===== config.mk =====
export PLATFORM = ihp-sg13g2
export DESIGN_NAME = alu_exec_unit
export DESIGN_NICKNAME = d
export VERILOG_FILES = /design/src/rtl/alu_pkg.sv /design/src/rtl/alu_shift_step.sv /design/src/rtl/alu_exec_unit.sv
export SDC_FILE = /design/constraint.sdc
export NUM_CORES = 1
export LEC_CHECK = 0
export BUFFER_PORTS_ARGS = -buffer_cell sg13g2_buf_2
export CORE_MARGIN = 35
export CORE_UTILIZATION = 67
export CTS_CLUSTER_DIAMETER = 50
export CTS_CLUSTER_SIZE = 8
export DETAILED_ROUTE_END_ITERATION = 7
export GPL_TIMING_DRIVEN = 0
export PLACE_DENSITY_LB_ADDON = 0.15
export SYNTH_ARGS = -nofsm -noshare
export SYNTH_HDL_FRONTEND = slang
export SYNTH_SLANG_ARGS = --single-unit
export TNS_END_PERCENT = 50

===== constraint.sdc =====
create_clock -name clk -period 3.5 [get_ports clk]
set_input_delay 0.7 -clock clk [delete_from_list [all_inputs] [get_ports clk]]
set_output_delay 0.7 -clock clk [all_outputs]
set_load 0.02 [all_outputs]

===== src/rtl/alu_pkg.sv =====
// Shared ALU definitions: ALU_Cnt operation codes, execute-unit FSM encoding and flag bit positions.
// Also used by the ALU control unit when it decodes instructions.
package alu_pkg;

    localparam logic [3:0] ALU_ADD  = 4'b0000;
    localparam logic [3:0] ALU_SUB  = 4'b0001;
    localparam logic [3:0] ALU_AND  = 4'b0010;
    localparam logic [3:0] ALU_OR   = 4'b0011;
    localparam logic [3:0] ALU_XOR  = 4'b0100;
    localparam logic [3:0] ALU_RSV5 = 4'b0101;
    localparam logic [3:0] ALU_MOV  = 4'b0110;
    localparam logic [3:0] ALU_RSV7 = 4'b0111;
    localparam logic [3:0] ALU_SLL  = 4'b1000;
    localparam logic [3:0] ALU_SLR  = 4'b1001;
    localparam logic [3:0] ALU_SRL  = 4'b1010;
    localparam logic [3:0] ALU_SRA  = 4'b1011;
    localparam logic [3:0] ALU_IN   = 4'b1100;
    localparam logic [3:0] ALU_OUT  = 4'b1101;
    localparam logic [3:0] ALU_RSVE = 4'b1110;
    localparam logic [3:0] ALU_RSVF = 4'b1111;

    // Shift kind is the low two bits of a shift opcode.
    localparam logic [1:0] SH_SLL = 2'b00;
    localparam logic [1:0] SH_SLR = 2'b01;
    localparam logic [1:0] SH_SRL = 2'b10;
    localparam logic [1:0] SH_SRA = 2'b11;

    typedef enum logic [1:0] {
        ST_IDLE  = 2'd0,
        ST_SHIFT = 2'd1,
        ST_DONE  = 2'd2
    } alu_state_e;

    localparam int FLAG_S = 3;
    localparam int FLAG_Z = 2;
    localparam int FLAG_C = 1;
    localparam int FLAG_V = 0;

    function automatic logic is_shift_op(input logic [3:0] op);
        return op[3:2] == 2'b10;
    endfunction

endpackage


===== src/rtl/alu_shift_step.sv =====
// Combinational shift step: SLL, rotate-left, SRL or SRA by DIST bits (1 by default), plus the
// last bit shifted out. Rotate also reports a bit; the caller decides whether it becomes carry.
module alu_shift_step
    import alu_pkg::*;
#(
    parameter int WIDTH = 16,
    parameter int DIST  = 1
) (
    input  logic [1:0]       kind_i,
    input  logic [WIDTH-1:0] data_i,
    output logic [WIDTH-1:0] data_o,
    output logic             bit_o
);

    always_comb begin
        data_o = data_i;
        bit_o  = 1'b0;
        case (kind_i)
            SH_SLL: begin
                data_o = data_i << DIST;
                bit_o  = data_i[WIDTH-DIST];
            end
            SH_SLR: begin
                data_o = {data_i[WIDTH-DIST-1:0], data_i[WIDTH-1:WIDTH-DIST]};
                bit_o  = data_i[WIDTH-DIST];
            end
            SH_SRL: begin
                data_o = data_i >> DIST;
                bit_o  = data_i[DIST-1];
            end
            SH_SRA: begin
                data_o = $unsigned($signed(data_i) >>> DIST);
                bit_o  = data_i[DIST-1];
            end
            default: begin
                data_o = data_i;
                bit_o  = 1'b0;
            end
        endcase
    end

endmodule


===== src/rtl/alu_exec_unit.sv =====
// Execute-stage ALU: single-cycle arithmetic/logic, iterative 1-bit-per-cycle shifts with start/busy/done.
// Define ALU_BARREL_SHIFT_EN to replace the iterative shifter with a single-cycle barrel shifter.
module alu_exec_unit
    import alu_pkg::*;
#(
    parameter int WIDTH   = 16,
    parameter int SHAMT_W = 4
) (
    input  logic             clk,
    input  logic             rst,
    input  logic             start,
    input  logic [3:0]       ALU_Cnt,
    input  logic [WIDTH-1:0] in_a,
    input  logic [WIDTH-1:0] in_b,
    output logic             busy,
    output logic             done,
    output logic [WIDTH-1:0] result,
    output logic             flag_s,
    output logic             flag_z,
    output logic             flag_c,
    output logic             flag_v
);

    alu_state_e state_q, state_d;
    logic [WIDTH-1:0] result_q, result_d;
    logic [3:0]       flags_q, flags_d;

    logic [SHAMT_W-1:0] shamt;
    logic [WIDTH:0]     sum_w, diff_w;
    logic [WIDTH-1:0]   imm_res;
    logic               imm_c, imm_v, imm_keep;
    logic               accept, shift_issue, shift_last;

    function automatic logic [3:0] mk_flags(input logic [WIDTH-1:0] r, input logic c, input logic v);
        logic [3:0] f;
        f         = '0;
        f[FLAG_S] = r[WIDTH-1];
        f[FLAG_Z] = (r == '0);
        f[FLAG_C] = c;
        f[FLAG_V] = v;
        return f;
    endfunction

    assign shamt  = in_b[SHAMT_W-1:0];
    assign sum_w  = {1'b0, in_a} + {1'b0, in_b};
    assign diff_w = {1'b0, in_a} - {1'b0, in_b};
    // A new request is taken in IDLE and DONE alike, never while a shift is running.
    assign accept = start && (state_q != ST_SHIFT);

`ifdef ALU_BARREL_SHIFT_EN
    logic [SHAMT_W:0][WIDTH-1:0] bs_data;
    logic [SHAMT_W:0]            bs_bit;

    assign bs_data[0] = in_a;
    assign bs_bit[0]  = 1'b0;

    for (genvar k = 0; k < SHAMT_W; k++) begin : g_barrel
        logic [WIDTH-1:0] st_data;
        logic             st_bit;

        alu_shift_step #(.WIDTH(WIDTH), .DIST(1 << k)) u_step (
            .kind_i (ALU_Cnt[1:0]),
            .data_i (bs_data[k]),
            .data_o (st_data),
            .bit_o  (st_bit)
        );

        // The highest enabled stage shifts last, so its out-bit is the overall carry.
        assign bs_data[k+1] = shamt[k] ? st_data : bs_data[k];
        assign bs_bit[k+1]  = shamt[k] ? st_bit  : bs_bit[k];
    end

    assign shift_issue = 1'b0;
    assign shift_last  = 1'b0;
`else
    logic [3:0]         op_q, op_d;
    logic [WIDTH-1:0]   work_q, work_d;
    logic [SHAMT_W-1:0] cnt_q, cnt_d;
    logic [WIDTH-1:0]   step_data;
    logic               step_bit;

    alu_shift_step #(.WIDTH(WIDTH), .DIST(1)) u_step (
        .kind_i (op_q[1:0]),
        .data_i (work_q),
        .data_o (step_data),
        .bit_o  (step_bit)
    );

    assign shift_issue = accept && is_shift_op(ALU_Cnt) && (shamt != '0);
    assign shift_last  = (cnt_q == SHAMT_W'(1));

    always_comb begin
        op_d   = op_q;
        work_d = work_q;
        cnt_d  = cnt_q;
        if (shift_issue) begin
            op_d   = ALU_Cnt;
            work_d = in_a;
            cnt_d  = shamt;
        end else if (state_q == ST_SHIFT) begin
            work_d = step_data;
            cnt_d  = cnt_q - SHAMT_W'(1);
        end
    end

    always_ff @(posedge clk) begin
        if (rst) begin
            op_q   <= '0;
            work_q <= '0;
            cnt_q  <= '0;
        end else begin
            op_q   <= op_d;
            work_q <= work_d;
            cnt_q  <= cnt_d;
        end
    end
`endif

    always_comb begin
        imm_res  = '0;
        imm_c    = 1'b0;
        imm_v    = 1'b0;
        imm_keep = 1'b0;
        case (ALU_Cnt)
            ALU_ADD: begin
                imm_res = sum_w[WIDTH-1:0];
                imm_c   = sum_w[WIDTH];
                imm_v   = (in_a[WIDTH-1] == in_b[WIDTH-1]) && (sum_w[WIDTH-1] != in_a[WIDTH-1]);
            end
            ALU_SUB: begin
                imm_res = diff_w[WIDTH-1:0];
                imm_c   = diff_w[WIDTH];
                imm_v   = (in_a[WIDTH-1] != in_b[WIDTH-1]) && (diff_w[WIDTH-1] != in_a[WIDTH-1]);
            end
            ALU_AND: imm_res = in_a & in_b;
            ALU_OR:  imm_res = in_a | in_b;
            ALU_XOR: imm_res = in_a ^ in_b;
            ALU_MOV: imm_res = in_b;
            ALU_IN:  imm_res = in_b;
            ALU_OUT: imm_res = in_a;
            ALU_SLL, ALU_SLR, ALU_SRL, ALU_SRA: begin
`ifdef ALU_BARREL_SHIFT_EN
                imm_res = bs_data[SHAMT_W];
                imm_c   = bs_bit[SHAMT_W] && (ALU_Cnt != ALU_SLR);
`else
                // Only reached for a zero shift amount; nonzero amounts take the SHIFT path.
                imm_res = in_a;
`endif
            end
            default: imm_keep = 1'b1;
        endcase
    end

    always_ff @(posedge clk) begin
        if (rst) begin
            state_q <= ST_IDLE;
        end else begin
            state_q <= state_d;
        end
    end

    always_comb begin
        state_d = state_q;
        case (state_q)
            ST_SHIFT: begin
                if (shift_last) begin
                    state_d = ST_DONE;
                end
            end
            default: begin
                if (accept) begin
                    state_d = shift_issue ? ST_SHIFT : ST_DONE;
                end else begin
                    state_d = ST_IDLE;
                end
            end
        endcase
    end

    always_comb begin
`ifdef ALU_BARREL_SHIFT_EN
        busy = 1'b0;
`else
        busy = (state_q == ST_SHIFT);
`endif
        done = (state_q == ST_DONE);
    end

    always_comb begin
        result_d = result_q;
        flags_d  = flags_q;
        if (accept && !shift_issue) begin
            result_d = imm_res;
            if (!imm_keep) begin
                flags_d = mk_flags(imm_res, imm_c, imm_v);
            end
        end
`ifdef ALU_BARREL_SHIFT_EN
`else
        else if ((state_q == ST_SHIFT) && shift_last) begin
            result_d = step_data;
            flags_d  = mk_flags(step_data, step_bit && (op_q != ALU_SLR), 1'b0);
        end
`endif
    end

    always_ff @(posedge clk) begin
        if (rst) begin
            result_q <= '0;
            flags_q  <= '0;
        end else begin
            result_q <= result_d;
            flags_q  <= flags_d;
        end
    end

    assign result = result_q;
    assign flag_s = flags_q[FLAG_S];
    assign flag_z = flags_q[FLAG_Z];
    assign flag_c = flags_q[FLAG_C];
    assign flag_v = flags_q[FLAG_V];

endmodule


===== ihp-sg13g2_excerpts/config.mk =====
# From ihp-sg13g2/config.mk (excerpt)
# A value set with ?= is a default, which the design's own settings replace.
export DONT_USE_CELLS += \
sg13g2_lgcp_1 \
sg13g2_sighold \
sg13g2_slgcp_1 \
sg13g2_dfrbp_2
export MIN_ROUTING_LAYER    ?= Metal2
export MAX_ROUTING_LAYER    ?= Metal5

===== ihp-sg13g2_excerpts/tech.lef =====
# From ihp-sg13g2/lef/sg13g2_tech.lef (excerpt)
LAYER Metal1
  TYPE ROUTING ;
  DIRECTION HORIZONTAL ;
  PITCH 0.42 ;
  WIDTH 0.16 ;
END Metal1
LAYER Metal2
  TYPE ROUTING ;
  DIRECTION VERTICAL ;
  PITCH 0.48 ;
  WIDTH 0.20 ;
END Metal2
LAYER Metal3
  TYPE ROUTING ;
  DIRECTION HORIZONTAL ;
  PITCH 0.42 ;
  WIDTH 0.20 ;
END Metal3
LAYER Metal4
  TYPE ROUTING ;
  DIRECTION VERTICAL ;
  PITCH 0.48 ;
  WIDTH 0.20 ;
END Metal4
LAYER Metal5
  TYPE ROUTING ;
  DIRECTION HORIZONTAL ;
  PITCH 0.42 ;
  WIDTH 0.20 ;
END Metal5
# From ihp-sg13g2/lef/sg13g2_stdcell.lef (excerpt)
SITE CoreSite
  CLASS CORE ;
  SIZE 0.48 BY 3.78 ;
END CoreSite

===== ihp-sg13g2_excerpts/setRC.tcl =====
# From ihp-sg13g2/setRC.tcl (excerpt)
# Resistance in kohm and capacitance in pF, per um of wire. Final timing uses extracted values instead.
set_layer_rc -layer Metal2 -resistance 2.53519E-03 -capacitance 1.69121E-04
set_layer_rc -layer Metal3 -resistance 1.54329E-03 -capacitance 1.82832E-04
set_layer_rc -layer Metal4 -resistance 6.31424E-04 -capacitance 1.66454E-04
set_layer_rc -layer Metal5 -resistance 6.84051E-04 -capacitance 8.57431E-05
set_wire_rc -signal -resistance 2.07259E-03 -capacitance 1.73072E-04
set_wire_rc -clock -resistance 2.48603E-03 -capacitance 1.44812E-04

===== ihp-sg13g2_excerpts/cells.lib =====
/* An excerpt, not the whole library; the values are those that the flow read. Cells: for some kinds
   of gate, the type with the most instances after synthesis of the first run. Some cells of the
   worst setup path after synthesis of the first run are included. Some of that path's arcs have
   their delay table, in full. Everything else is left out. */
/* ihp-sg13g2/lib/sg13g2_stdcell_typ_1p20V_25C.lib */
library (sg13g2_stdcell_typ_1p20V_25C) {
  delay_model : table_lookup;
  capacitive_load_unit (1,pf);
  leakage_power_unit : "1pW";
  time_unit : "1ns";
  voltage_unit : "1V";
  nom_temperature : 25;
  nom_voltage : 1.2;
  operating_conditions (sg13g2_stdcell_typ_1p20V_25C) {
    process : 1;
    temperature : 25;
    voltage : 1.2;
  }
  lu_table_template (TIMING_DELAY_7x7ds1) {
    variable_1 : input_net_transition;
    variable_2 : total_output_net_capacitance;
  }
  cell (sg13g2_a21oi_1) {
    area : 9.072;
    cell_leakage_power : 114.477;
    pin (Y) {
      direction : "output";
      function : "!((A1*A2)+B1)";
      max_capacitance : 0.3;
    }
    pin (A1) {
      direction : "input";
      capacitance : 0.00301392;
      rise_capacitance : 0.00298592;
      fall_capacitance : 0.00304192;
    }
    pin (A2) {
      direction : "input";
      capacitance : 0.00304949;
      rise_capacitance : 0.00309582;
      fall_capacitance : 0.00300316;
    }
    pin (B1) {
      direction : "input";
      capacitance : 0.00287829;
      rise_capacitance : 0.0029488;
      fall_capacitance : 0.00280779;
    }
  }
  cell (sg13g2_and2_1) {
    area : 9.072;
    pin (X) {
      direction : "output";
      function : "(A*B)";
      max_capacitance : 0.3;
      timing () {
        related_pin : "B";
        timing_sense : positive_unate;
        timing_type : combinational;
        cell_fall (TIMING_DELAY_7x7ds1) {
          index_1 ("0.0186, 0.0966, 0.174, 0.3294, 0.6408, 1.263, 2.5074");
          index_2 ("0.001, 0.0234, 0.039, 0.0648, 0.108, 0.18, 0.3");
          values ( \
            "0.0614448, 0.117965, 0.153018, 0.210706, 0.306659, 0.466508, 0.732921", \
            "0.0973659, 0.155017, 0.190214, 0.247848, 0.344, 0.503835, 0.770086", \
            "0.120862, 0.179861, 0.215178, 0.272913, 0.36892, 0.528953, 0.795142", \
            "0.154212, 0.216689, 0.252002, 0.309939, 0.406068, 0.566132, 0.832455", \
            "0.199945, 0.269128, 0.304506, 0.362277, 0.458214, 0.618285, 0.88465", \
            "0.256306, 0.336777, 0.373573, 0.431159, 0.526749, 0.68673, 0.952606", \
            "0.325908, 0.424188, 0.463893, 0.524454, 0.62005, 0.77953, 1.04597" \
          );
        }
      }
    }
    pin (A) {
      direction : "input";
      capacitance : 0.00254256;
      rise_capacitance : 0.00254437;
      fall_capacitance : 0.00254074;
    }
    pin (B) {
      direction : "input";
      capacitance : 0.00253612;
      rise_capacitance : 0.0025895;
      fall_capacitance : 0.00248274;
    }
  }
  cell (sg13g2_buf_1) {
    area : 7.2576;
    pin (X) {
      direction : "output";
      function : "A";
      max_capacitance : 0.3;
      timing () {
        related_pin : "A";
        timing_sense : positive_unate;
        timing_type : combinational;
        cell_fall (TIMING_DELAY_7x7ds1) {
          index_1 ("0.0186, 0.0966, 0.174, 0.3294, 0.6408, 1.263, 2.5074");
          index_2 ("0.001, 0.0234, 0.039, 0.0648, 0.108, 0.18, 0.3");
          values ( \
            "0.0526983, 0.107891, 0.142774, 0.200168, 0.296146, 0.455843, 0.722237", \
            "0.0854813, 0.142136, 0.177085, 0.234525, 0.330515, 0.491617, 0.756459", \
            "0.105421, 0.163464, 0.198522, 0.256115, 0.352066, 0.511884, 0.778005", \
            "0.132725, 0.194589, 0.229552, 0.287209, 0.383192, 0.54323, 0.809102", \
            "0.16867, 0.237272, 0.27227, 0.32979, 0.425438, 0.585066, 0.851331", \
            "0.212305, 0.292907, 0.329177, 0.387075, 0.482603, 0.641712, 0.908017", \
            "0.262584, 0.362418, 0.402889, 0.463657, 0.559591, 0.719389, 0.985341" \
          );
        }
      }
    }
    pin (A) {
      direction : "input";
      capacitance : 0.00226339;
      rise_capacitance : 0.00229273;
      fall_capacitance : 0.00223405;
    }
  }
  cell (sg13g2_nand2_1) {
    area : 7.2576;
    cell_leakage_power : 81.2456;
    pin (Y) {
      direction : "output";
      function : "!(A*B)";
      max_capacitance : 0.3;
    }
    pin (A) {
      direction : "input";
      capacitance : 0.00288593;
      rise_capacitance : 0.00292764;
      fall_capacitance : 0.00284422;
    }
    pin (B) {
      direction : "input";
      capacitance : 0.00297812;
      rise_capacitance : 0.00309603;
      fall_capacitance : 0.0028602;
    }
  }
  cell (sg13g2_o21ai_1) {
    area : 9.072;
    cell_leakage_power : 126.64;
    pin (Y) {
      direction : "output";
      function : "!((A1+A2)*B1)";
      max_capacitance : 0.3;
    }
    pin (A1) {
      direction : "input";
      capacitance : 0.00337155;
      rise_capacitance : 0.00346418;
      fall_capacitance : 0.00327892;
    }
    pin (A2) {
      direction : "input";
      capacitance : 0.0033406;
      rise_capacitance : 0.00352754;
      fall_capacitance : 0.00315366;
    }
    pin (B1) {
      direction : "input";
      capacitance : 0.00320963;
      rise_capacitance : 0.00329962;
      fall_capacitance : 0.00311964;
    }
  }
  cell (sg13g2_or4_1) {
    area : 14.5152;
    pin (X) {
      direction : "output";
      function : "(A+B+C+D)";
      max_capacitance : 0.3;
      timing () {
        related_pin : "B";
        timing_sense : positive_unate;
        timing_type : combinational;
        cell_fall (TIMING_DELAY_7x7ds1) {
          index_1 ("0.0186, 0.0966, 0.174, 0.3294, 0.6408, 1.263, 2.5074");
          index_2 ("0.001, 0.0234, 0.039, 0.0648, 0.108, 0.18, 0.3");
          values ( \
            "0.181325, 0.268258, 0.309495, 0.371542, 0.469797, 0.630878, 0.897487", \
            "0.207851, 0.294941, 0.336359, 0.39829, 0.496781, 0.65741, 0.924235", \
            "0.227657, 0.315357, 0.35701, 0.419156, 0.517663, 0.678368, 0.945088", \
            "0.258387, 0.349032, 0.391333, 0.45422, 0.553224, 0.714335, 0.981001", \
            "0.302247, 0.398725, 0.442148, 0.507058, 0.606433, 0.768389, 1.03559", \
            "0.357029, 0.466293, 0.512459, 0.57855, 0.680087, 0.842298, 1.10993", \
            "0.432133, 0.563084, 0.615348, 0.686853, 0.790873, 0.955316, 1.22272" \
          );
        }
      }
    }
    pin (A) {
      direction : "input";
      capacitance : 0.00258785;
      rise_capacitance : 0.00260102;
      fall_capacitance : 0.00257468;
    }
    pin (B) {
      direction : "input";
      capacitance : 0.00249715;
      rise_capacitance : 0.00253225;
      fall_capacitance : 0.00246206;
    }
    pin (C) {
      direction : "input";
      capacitance : 0.00246439;
      rise_capacitance : 0.00251537;
      fall_capacitance : 0.00241342;
    }
    pin (D) {
      direction : "input";
      capacitance : 0.00238229;
      rise_capacitance : 0.00248657;
      fall_capacitance : 0.00227801;
    }
  }
}

After elaboration in Yosys (flattened, before gate mapping)
Index checks and enable logic that the tools add are counted.
{"block": "totals", "reg_bits": 46, "output_inout_bits": 22, "input_bits": 39, "elab_cells": 78}
{"block": "classes", "mux": 18, "bitwise_logic": 3, "addsub": 3, "n_reduce_logical": 22, "eq_ne": 26}
{"operator": "$pmux W16 S7", "count": 1}
{"operator": "$mux W16", "count": 4}
{"operator": "$pmux W16 S4", "count": 1}
{"operator": "$logic_not A16 Y1", "count": 2}
{"operator": "$eq A4 B4 Y1 const B", "count": 6}
{"operator": "$mux W4", "count": 5}
{"operator": "$add A16 B16 Y17", "count": 1}
{"operator": "$sub A16 B16 Y17", "count": 1}
{"operator": "$and A16 B16 Y16", "count": 1}
{"operator": "$or A16 B16 Y16", "count": 1}
{"operator": "$xor A16 B16 Y16", "count": 1}
{"operator": "$reduce_or A12 Y1", "count": 1}
{"operator": "$eq A2 B2 Y1 const B", "count": 4}
{"operator": "$eq A4 B1 Y1 const B", "count": 2}
{"operator": "$eq A4 B2 Y1 const B", "count": 2}
{"operator": "$eq A4 B3 Y1 const B", "count": 2}
{"operator": "$logic_and A1 B1 Y1", "count": 8}
{"operator": "$mux W2", "count": 4}
{"operator": "$pmux W1 S2", "count": 3}
{"operator": "$reduce_or A2 Y1", "count": 3}
{"operator": "$reduce_or A5 Y1", "count": 1}
{"operator": "$eq A2 B1 Y1 const B", "count": 2}
{"operator": "$logic_not A4 Y1", "count": 1}
{"operator": "$ne A2 B1 Y1 const B", "count": 2}
{"operator": "10 further kinds", "count": 13}

Longest topological paths before layout
Gate-level depths: netlist of the first run.
{"block": "depth", "ltp_word": 8, "mapped_depth": 14, "depth_no_buf": 11}

Hierarchy
Synthesis of the first run repeated with hierarchy kept, for this count alone.
{"block": "unflattened", "hier_cells": 872, "hier_area_um2": 10457.9}
{"mod": "alu_exec_unit", "instances": 1, "seq_area_each_um2": 2253.5, "cells_per_inst": 849, "area_per_inst_um2": 10031.6}
{"mod": "alu_shift_step", "instances": 1, "seq_area_each_um2": 0.0, "cells_per_inst": 23, "area_per_inst_um2": 426.4}

Worst setup path before layout of the first run
No wires, ideal clock.
{"block": "synth_path", "path_type": "input to register", "startpoint": "in in_b[3]", "endpoint": "reg flags_q[2]", "path_buffers": 2, "setup_slack_ns": 1.000, "cell_stages": 13, "required_ns": 3.370, "arrival_ns": 2.370, "setup_time_ns": 0.130, "cell_sequence": "buf_1 > or4_1 > a221oi_1 > o21ai_1 > and2_1 > buf_1 > nand2b_1 > and4_1 > nand4_1 > nor4_2 > nand4_1 > or4_1 > o21ai_1"}
{"block": "synth_via", "elab_chain_len": 6, "word_cells_on_any_way": 16, "classes_between": "add/sub: 2; eq/ne: 1; mux: 3; bitwise: 3; reduce/logical: 7"}
{"element": "start, declared", "line_no": "alu_exec_unit.sv:14", "rtl": "input logic [WIDTH-1:0] in_b,"}
{"element": "branches (longest 6 deep; another with $add A16 B16 Y17)"}
{"element": "end signal, assigned", "line_no": "alu_exec_unit.sv:213", "rtl": "flags_q <= flags_d;"}
{"element": "end, declared", "line_no": "alu_exec_unit.sv:26", "rtl": "logic [3:0] flags_q, flags_d;"}
Parallel ways; which one is timed is not known. The select of a mux whose other input is x is not followed.
A chain may end at the register's enable or synchronous reset.

Worst setup path in the final report of the first run
{"block": "layout_path", "startpoint": "in ALU_Cnt[1]", "endpoint": "reg flags_q[2]"}
{"block": "layout_via", "elab_chain_len": 6, "word_cells_on_any_way": 21, "classes_between": "eq/ne: 12; mux: 3; reduce/logical: 6"}
{"element": "start, declared", "line_no": "alu_exec_unit.sv:12", "rtl": "input logic [3:0] ALU_Cnt,"}
{"element": "$eq A4 B4 Y1 / $eq A4 B3 Y1 (equally long branches)", "line_no": "alu_exec_unit.sv:124", "rtl": "case (ALU_Cnt)"}
{"element": "$reduce_or A5 Y1 (no line) / $reduce_or A2 Y1 (equally long branches)"}
{"element": "$pmux W16 S7", "line_no": "alu_exec_unit.sv:124"}
{"element": "$logic_not A16 Y1", "line_no": "alu_exec_unit.sv:38", "rtl": "f[FLAG_Z] = (r == '0);"}
{"element": "$mux W4", "line_no": "alu_exec_unit.sv:194", "rtl": "if (!imm_keep) begin"}
{"element": "$mux W4", "line_no": "alu_exec_unit.sv:192", "rtl": "if (accept && !shift_issue) begin"}
Parallel ways exist; a longest one is shown, timed or not. The select of a mux whose other input is x is not followed.

The excerpt's cells in the synthesized netlist of the first run
{"lib_cell": "nand2_1", "count": 117, "total_area_um2": 849.1}
{"lib_cell": "o21ai_1", "count": 106, "total_area_um2": 961.6}
{"lib_cell": "a21oi_1", "count": 91, "total_area_um2": 825.6}
{"lib_cell": "buf_1", "count": 78, "total_area_um2": 566.1}
{"lib_cell": "and2_1", "count": 19, "total_area_um2": 172.4}
{"lib_cell": "or4_1", "count": 5, "total_area_um2": 72.6}
{"lib_cell": "types not in the excerpt (28)", "count": 459, "total_area_um2": 6620.6}
{"lib_cell": "all cells", "count": 875, "total_area_um2": 10068.0}

Worst setup path after synthesis of the first run, arc by arc
No wires, ideal clock.
{"block": "synth_launch", "path_type": "input to register", "input_arrival_ns": 0.7000}
{"lib_cell": "buf_1", "arc": "A to X", "edge_in_out": "fall to fall", "input_transition_ns": 0.0000, "load_cap_pF": 0.0224, "cell_delay_ns": 0.0973}
{"lib_cell": "or4_1", "arc": "A to X", "edge_in_out": "fall to fall", "input_transition_ns": 0.0768, "load_cap_pF": 0.0110, "cell_delay_ns": 0.2448}
{"lib_cell": "a221oi_1", "arc": "B1 to Y", "edge_in_out": "fall to rise", "input_transition_ns": 0.0678, "load_cap_pF": 0.0086, "cell_delay_ns": 0.1809}
{"lib_cell": "o21ai_1", "arc": "B1 to Y", "edge_in_out": "rise to fall", "input_transition_ns": 0.1760, "load_cap_pF": 0.0082, "cell_delay_ns": 0.1068}
{"lib_cell": "and2_1", "arc": "B to X", "edge_in_out": "fall to fall", "input_transition_ns": 0.0851, "load_cap_pF": 0.0022, "cell_delay_ns": 0.0952}
{"lib_cell": "buf_1", "arc": "A to X", "edge_in_out": "fall to fall", "input_transition_ns": 0.0242, "load_cap_pF": 0.0233, "cell_delay_ns": 0.1100}
{"lib_cell": "nand2b_1", "arc": "B to Y", "edge_in_out": "fall to rise", "input_transition_ns": 0.0794, "load_cap_pF": 0.0025, "cell_delay_ns": 0.0519}
{"lib_cell": "and4_1", "arc": "C to X", "edge_in_out": "rise to rise", "input_transition_ns": 0.0375, "load_cap_pF": 0.0031, "cell_delay_ns": 0.1504}
{"lib_cell": "nand4_1", "arc": "D to Y", "edge_in_out": "rise to fall", "input_transition_ns": 0.0416, "load_cap_pF": 0.0054, "cell_delay_ns": 0.1253}
{"lib_cell": "nor4_2", "arc": "D to Y", "edge_in_out": "fall to rise", "input_transition_ns": 0.1139, "load_cap_pF": 0.0031, "cell_delay_ns": 0.1036}
{"lib_cell": "nand4_1", "arc": "D to Y", "edge_in_out": "rise to fall", "input_transition_ns": 0.0992, "load_cap_pF": 0.0025, "cell_delay_ns": 0.1212}
{"lib_cell": "or4_1", "arc": "B to X", "edge_in_out": "fall to fall", "input_transition_ns": 0.0852, "load_cap_pF": 0.0032, "cell_delay_ns": 0.2124}
{"lib_cell": "o21ai_1", "arc": "A2 to Y", "edge_in_out": "fall to rise", "input_transition_ns": 0.0426, "load_cap_pF": 0.0014, "cell_delay_ns": 0.0705}
{"block": "synth_path_end", "arrival_ns": 2.3703, "required_ns": 3.3702, "setup_slack_ns": 1.0000}

==> metrics, run 1 <==
Rel. slew slack 84.5%; quantity of I/O buffers inserted on ports 41; hold-fix buffers at CTS 0; Setup CP Type primary input to register; initial DRC count 816; result of the run finished clean; dominant cell by count in the synthesized netlist nand2_1; number of cell instances on the worst register-to-register path 13; routed vias 7591; n_taps 0; pin count of the biggest net entering global routing 9; power density normalized to cell area approximately 130 nW/µm²; number of buffers on the longest clock path 2; main combinational cell family by area after synthesis simple AND/OR/NAND/NOR gates; post-cts gate resize count 0; Worst Max-Slew Pin Slew ~0.39 ns; Post-CTS Setup Repair Bufs 0; predominant post-synthesis flop cell dfrbpq_1; crit path launch type primary input; compound-gate portion of the synthesized area a little under a third; number of H-tree levels 3; clock transition at the registers of the reported paths 0.05 ns; top cells by instance count after synthesis 117 x nand2_1, 106 x o21ai_1, 91 x a21oi_1; Final Hold Fails 0; final worst path period need around 3.2 ns; layout cell share with drive strength beyond 1 5.97%; Synthesis Warnings 1; gr busiest metal Metal2; P_leak between 200 and 250 nW; synthesis-to-layout area growth 13.2%; master cell of the clock root buffer buf_4; number of pins exceeding their max-slew limit in the final report 0; Clock Sinks 46; cell type contributing the most total cell area after synthesis dfrbpq_1; number of distinct standard cells referenced by the synthesized netlist 34; number of detailed-routing iterations run before antenna repair 5; flip-flop and latch count after synthesis 46; average cell area after synthesis about 12 µm²; total clock buffers created by CTS 9; number of max-fanout violations in the final report 0; final worst clock skew between 0.007 and 0.008 ns; global-route wire length before repair roughly 47000 µm; DRC errors left 0; unrepaired setup endpoints after global routing false; Period Utilization, post-route between 90% and 100%; area fraction of the dominant cell type after synthesis ~22%; clock latency on the worst-skew pair 0.23 ns; I/O pin cnt 61; largest vdd supply drop ~0.0024 V; global router's overall resource usage a little over a tenth; total detailed-routing wirelength 30700 µm; Metal3 Resource Use GR about 17%; Post-Syn Area just over 10000 µm²; via count of the first global-routing pass approximately 6800; count of final setup violators 0; ranking of synthesized cells by area dfrbpq_1 22%, o21ai_1 9.6%, nand2_1 8.4%; GR Metal4 Demand/Resource under 10%; type of the worst min-delay path register to register; starting utilization of the core area between 70% and 80%; cell count after synthesis roughly 880; antenna violations before repair 0; Max Cap Violations 0; diodes inserted 0; area fraction in and, or, nand and nor cells after synthesis around 30%; utilization after layout about four fifths; share of the synthesized netlist area taken by xor and xnor gates 3.46%; endpoint kind of the worst setup timing path register; portion of the post-synthesis area used by sequential elements between 20% and 30%; post-detailed-route count of antenna-violating nets 0; DIE WIDTH 193 µm; required time reported for the critical path endpoint around 3.6 ns; vias per cell approximately 7.3; gp weighted congestion about 0.53; Metal2 capacity usage during global routing between 20% and 30%; WL/cell a little under 30 µm; hold depth 2; arrival time worst endpoint around 3.3 ns; detailed placement HPWL 25900 µm; core outline area around 14000 µm²; row count 31; Max FO, Critical Path 8; Fin Setup TNS 0 ns; CTS tree built; global route total overflow 0; die area between 30000 and 40000 µm²; Final nets roughly 1100; die height about 190 µm; timing-limited maximum frequency about 310 MHz; multiplexer fraction of the synthesized cell area between 4 and 5%
==> registers in the layout, indices dropped and copies added (netlist names) <==
| register | count |
|---|---|
| work_q | 16 |
| op_q | 4 |
| cnt_q | 4 |
| state_q | 2 |
| flags_q | 4 |
| result | 16 |
==> critical path, stage by stage <==
cell	delay [ns]
buf_1	0.13
buf_1	0.13
buf_1	0.20
buf_1	0.19
buf_1	0.23
buf_1	0.14
buf_1	0.21
buf_2	0.16
buf_1	0.21
o21ai_1	0.13
a221oi_1	0.20
nand2_1	0.08
a221oi_1	0.19
nand3_1	0.15
or4_1	0.22
o21ai_1	0.08
==> final cells by class <==
type / count / area [µm²]
inverters: 39 / 212
multi-input cells: 701 / 6880
fillers: 694 / 2950
clock buffers: 9 / 131
clock inverters: 2 / 10.9
tie cells: 46 / 334
repair buffers: 108 / 858
plain buffers: 88 / 713
flip-flops and latches: 46 / 2250
==> kinds of logic (layout without fill, tap and decap cells) <==
family                 after synthesis  after routing
XOR/XNOR                            24             24
flip-flops                          46             46
AND/OR/NAND/NOR                    355            355
buffers and inverters              127            246
AO/OA/AOI/OAI                      297            297
multiplexers                        25             25
other                                1             46
==> metrics by stage <==
step | cells | power, mW | hold slack [ns] | instance area, µm² | worst slack (ns)
after floorplan | 920 | 1.06 | 0.256 | 10400 | 1.00
after global placement | 961 | 1.17 | 0.273 | 10800 | 0.396
after detailed placement | 1028 | 1.21 | 0.277 | 11300 | 0.153
after CTS | 1039 | 1.41 | 0.291 | 11400 | 0.395
after global routing | 1039 | 1.49 | 0.314 | 11400 | 0.184
final | 1039 | 1.43 | 0.293 | 11400 | 0.270
==> cell usage in the layout (no fill, tap or decap), drive strengths merged, types with 7 or more instances in the layout <==
master and count:
nor2b 21, and2 19, nor2 75, dfrbpq 46, or2 7, nand3 24, a221oi 35, o21ai 106
xnor2 16, nand4 12, nor4 18, a22oi 51, inv 41, nand2 117, a21oi 92, buf 205
mux2 24, tiehi 46, xor2 8, a21o 13, nand2b 26, nor3 15
==> layer usage <==
metal	vias to the layer above	wire, µm
Metal2	3396	12800
Metal1	3424	-
Metal3	745	13300
Metal4	26	4480
Metal5	-	159
==> report_power, final <==
group / internal, mW / switching (mW)
registers: 0.747 / 0.0138
logic: 0.162 / 0.292
clock network: 0.0964 / 0.121
total: 1.01 / 0.427
==> path summary, 6_finish.rpt <==
kind / start / to / slack (ns)
worst max-delay path: ALU_Cnt[1] / flags_q[2] / 0.27
worst min-delay path: op_q[2] / op_q[2] / 0.29
worst max register to register: cnt_q[0] / flags_q[2] / 1.03
worst min register to register: op_q[2] / op_q[2] / 0.29
(Power assumes the default switching activity.)
==> inputs of run 2 (changes only) <==
--- a/config.mk
+++ b/config.mk
@@ -7,8 +7,8 @@
 export LEC_CHECK = 0
 export BUFFER_PORTS_ARGS = -buffer_cell sg13g2_buf_2
 export CORE_MARGIN = 35
-export CORE_UTILIZATION = 67
-export CTS_CLUSTER_DIAMETER = 50
+export CORE_UTILIZATION = 55
+export CTS_CLUSTER_DIAMETER = 60
 export CTS_CLUSTER_SIZE = 8
 export DETAILED_ROUTE_END_ITERATION = 7
 export GPL_TIMING_DRIVEN = 0
==> run 2 against run 1 <==
Combinational power down 2%. Die area is 14% higher. Count of clock-buffer cells in the layout unchanged. Clock skew rose by 0.0014 ns. Sequential share of layout area stayed put. Worst hold slack got worse by 0.0067 ns. Power down 0.75%. Wire length is 3.8% lower. Critical path type unchanged. Maximum frequency increased by 0.60%. Critical endpoint unchanged. Clock power barely moved. First-iteration DRC count is 16% lower. Register-to-register slack worse by 0.04 ns.
==> metrics, run 2 (synthesis results as in run 1) <==
result of the run finished clean; hold depth 2; global-route wire length before repair 44600 µm; n_taps 0; final critical-path setup slack about 0.29 ns; number of max-fanout violations in the final report 0; Post-CTS Setup Repair Bufs 0; total Metal4 wirelength after detailed routing ~2400 µm; hold path startpoint op_q[2]; leading cell type in the layout, fill and taps excluded buf_1; Rel. slew slack a little under nine tenths; master cell of the clock root buffer buf_4; unrepaired setup endpoints after global routing false; P_leak 436 nW; post-detailed-route count of antenna-violating nets 0; Hold WS 0.286 ns; routed length on Metal3 ~14000 µm; clock transition at the registers of the reported paths approximately 0.050 ns; DRC errors left 0; global route total overflow 0; Clock Sinks 46; timing-limited maximum frequency 311 MHz; power density normalized to cell area approximately 120 nW/µm²; CTS tree built; Max Cap Violations 0; r2r endpoint flags_q[2]; total non-filler cell area in the finished layout roughly 11000 µm²; gp weighted congestion roughly 0.51; die area ~42000 µm²; crit path from in_b[0]; Tot Pwr around 1.4 mW; area of all sequential standard cells between 2000 and 2500 µm²; vias per cell between 6 and 7; via count of the first global-routing pass between 6000 and 7000; final worst clock skew around 0.0093 ns; register-to-register path setup slack between 0.9 and 1 ns; Final nets ~1100; total detailed-routing wirelength between 20000 and 30000 µm; number of cell instances on the worst register-to-register path 13; cell count after placement slightly above 1000; worst slack, placed approximately 0.076 ns; detailed placement HPWL ~25000 µm; number of H-tree levels 3; Setup CP Type primary input to register; R2R Path Start cnt_q[0]; placed cell area 11300 µm²; total clock buffers created by CTS 9; Max FO, Critical Path 8; crit path launch type primary input; utilization after layout 63.9%; diodes inserted 0; quantity of I/O buffers inserted on ports a little over 40; number of inserted filler cells in the final layout ~1000; Worst Max-Slew Pin Slew around 0.37 ns; routed vias a little over 7000; Metal2 capacity usage during global routing 21.1%; required time reported for the critical path endpoint 3.59 ns; starting utilization of the core area ~56%; type of the worst min-delay path register to register; global router's overall resource usage a little under a tenth; clock latency on the worst-skew pair between 0.2 and 0.25 ns; Final Hold Fails 0; layout cell share with drive strength beyond 1 about 6.0%; arrival time worst endpoint 3.30 ns; number of pins exceeding their max-slew limit in the final report 0; Period Utilization, post-route 91.7%; number of buffers on the longest clock path 2; count of final setup violators 0; gr busiest metal Metal2; final worst path period need between 3 and 4 ns; die height roughly 210 µm; wire length on Metal2 about 13000 µm; GR Metal4 Demand/Resource less than 1%; DIE WIDTH about 200 µm; Metal3 Resource Use GR between 10% and 20%; pin count of the biggest net entering global routing 9; post-cts gate resize count 0; row count 35; most frequent cells in the layout 145 x buf_1, 117 x nand2_1, 106 x o21ai_1; footprint of the multi-input gates roughly 7000 µm²; Fin Setup TNS 0 ns; count of placed standard cells in the final layout, fillers left out ~1000; antenna violations before repair 0; I/O pin cnt between 60 and 70; hold path endpoint op_q[2]; synthesis-to-layout area growth 13.2%; WL/cell roughly 28 µm; hold-fix buffers at CTS 0; initial DRC count roughly 680; largest vdd supply drop just under 0.003 V; core outline area ~18000 µm²; endpoint kind of the worst setup timing path register; number of detailed-routing iterations run before antenna repair 5
-- run 2: cell counts in the layout (fill, tap and decap cells not counted) --
Identical to the previous run, type by type.
-- run 2: power breakdown --
part	internal [mW]	switching, mW
clock network	0.0964	0.120
logic	0.162	0.284
registers	0.747	0.0122
-- run 2: routing by layer --
metal   up-vias  share of wire (%)
Metal5        -               0.61
Metal2     3274                 45
Metal3      426                 46
Metal1     3420                  -
Metal4       25                8.2
-- run 2: worst max-delay path, cell delays in order --
cell and delay, ns:
buf_2 0.08, buf_16 0.08, buf_1 0.17, nand3_1 0.21, a221oi_1 0.30, a221oi_1 0.24, a21oi_1 0.21, xnor2_1 0.12
a221oi_1 0.32, nand4_1 0.24, nor4_2 0.14, nand4_1 0.17, or4_1 0.24, o21ai_1 0.08
-- run 2: worst max path at each step --
| stage | to | cells after the start |
|---|---|---|
| after floorplan | flags_q[2] | 13 |
| after CTS | flags_q[2] | 14 |
| after detailed placement | flags_q[2] | 14 |
| after global placement | flags_q[2] | 13 |
| after global routing | flags_q[2] | 14 |
| final | flags_q[2] | 14 |
-- run 2: cell type report --
cell class / instances / area share [%]
clock inverters: 2 / 0.0955
flip-flops and latches: 46 / 19.8
repair buffers: 108 / 7.53
clock buffers: 9 / 1.15
plain buffers: 88 / 6.26
tie cells: 46 / 2.93
inverters: 39 / 1.86
multi-input cells: 701 / 60.4
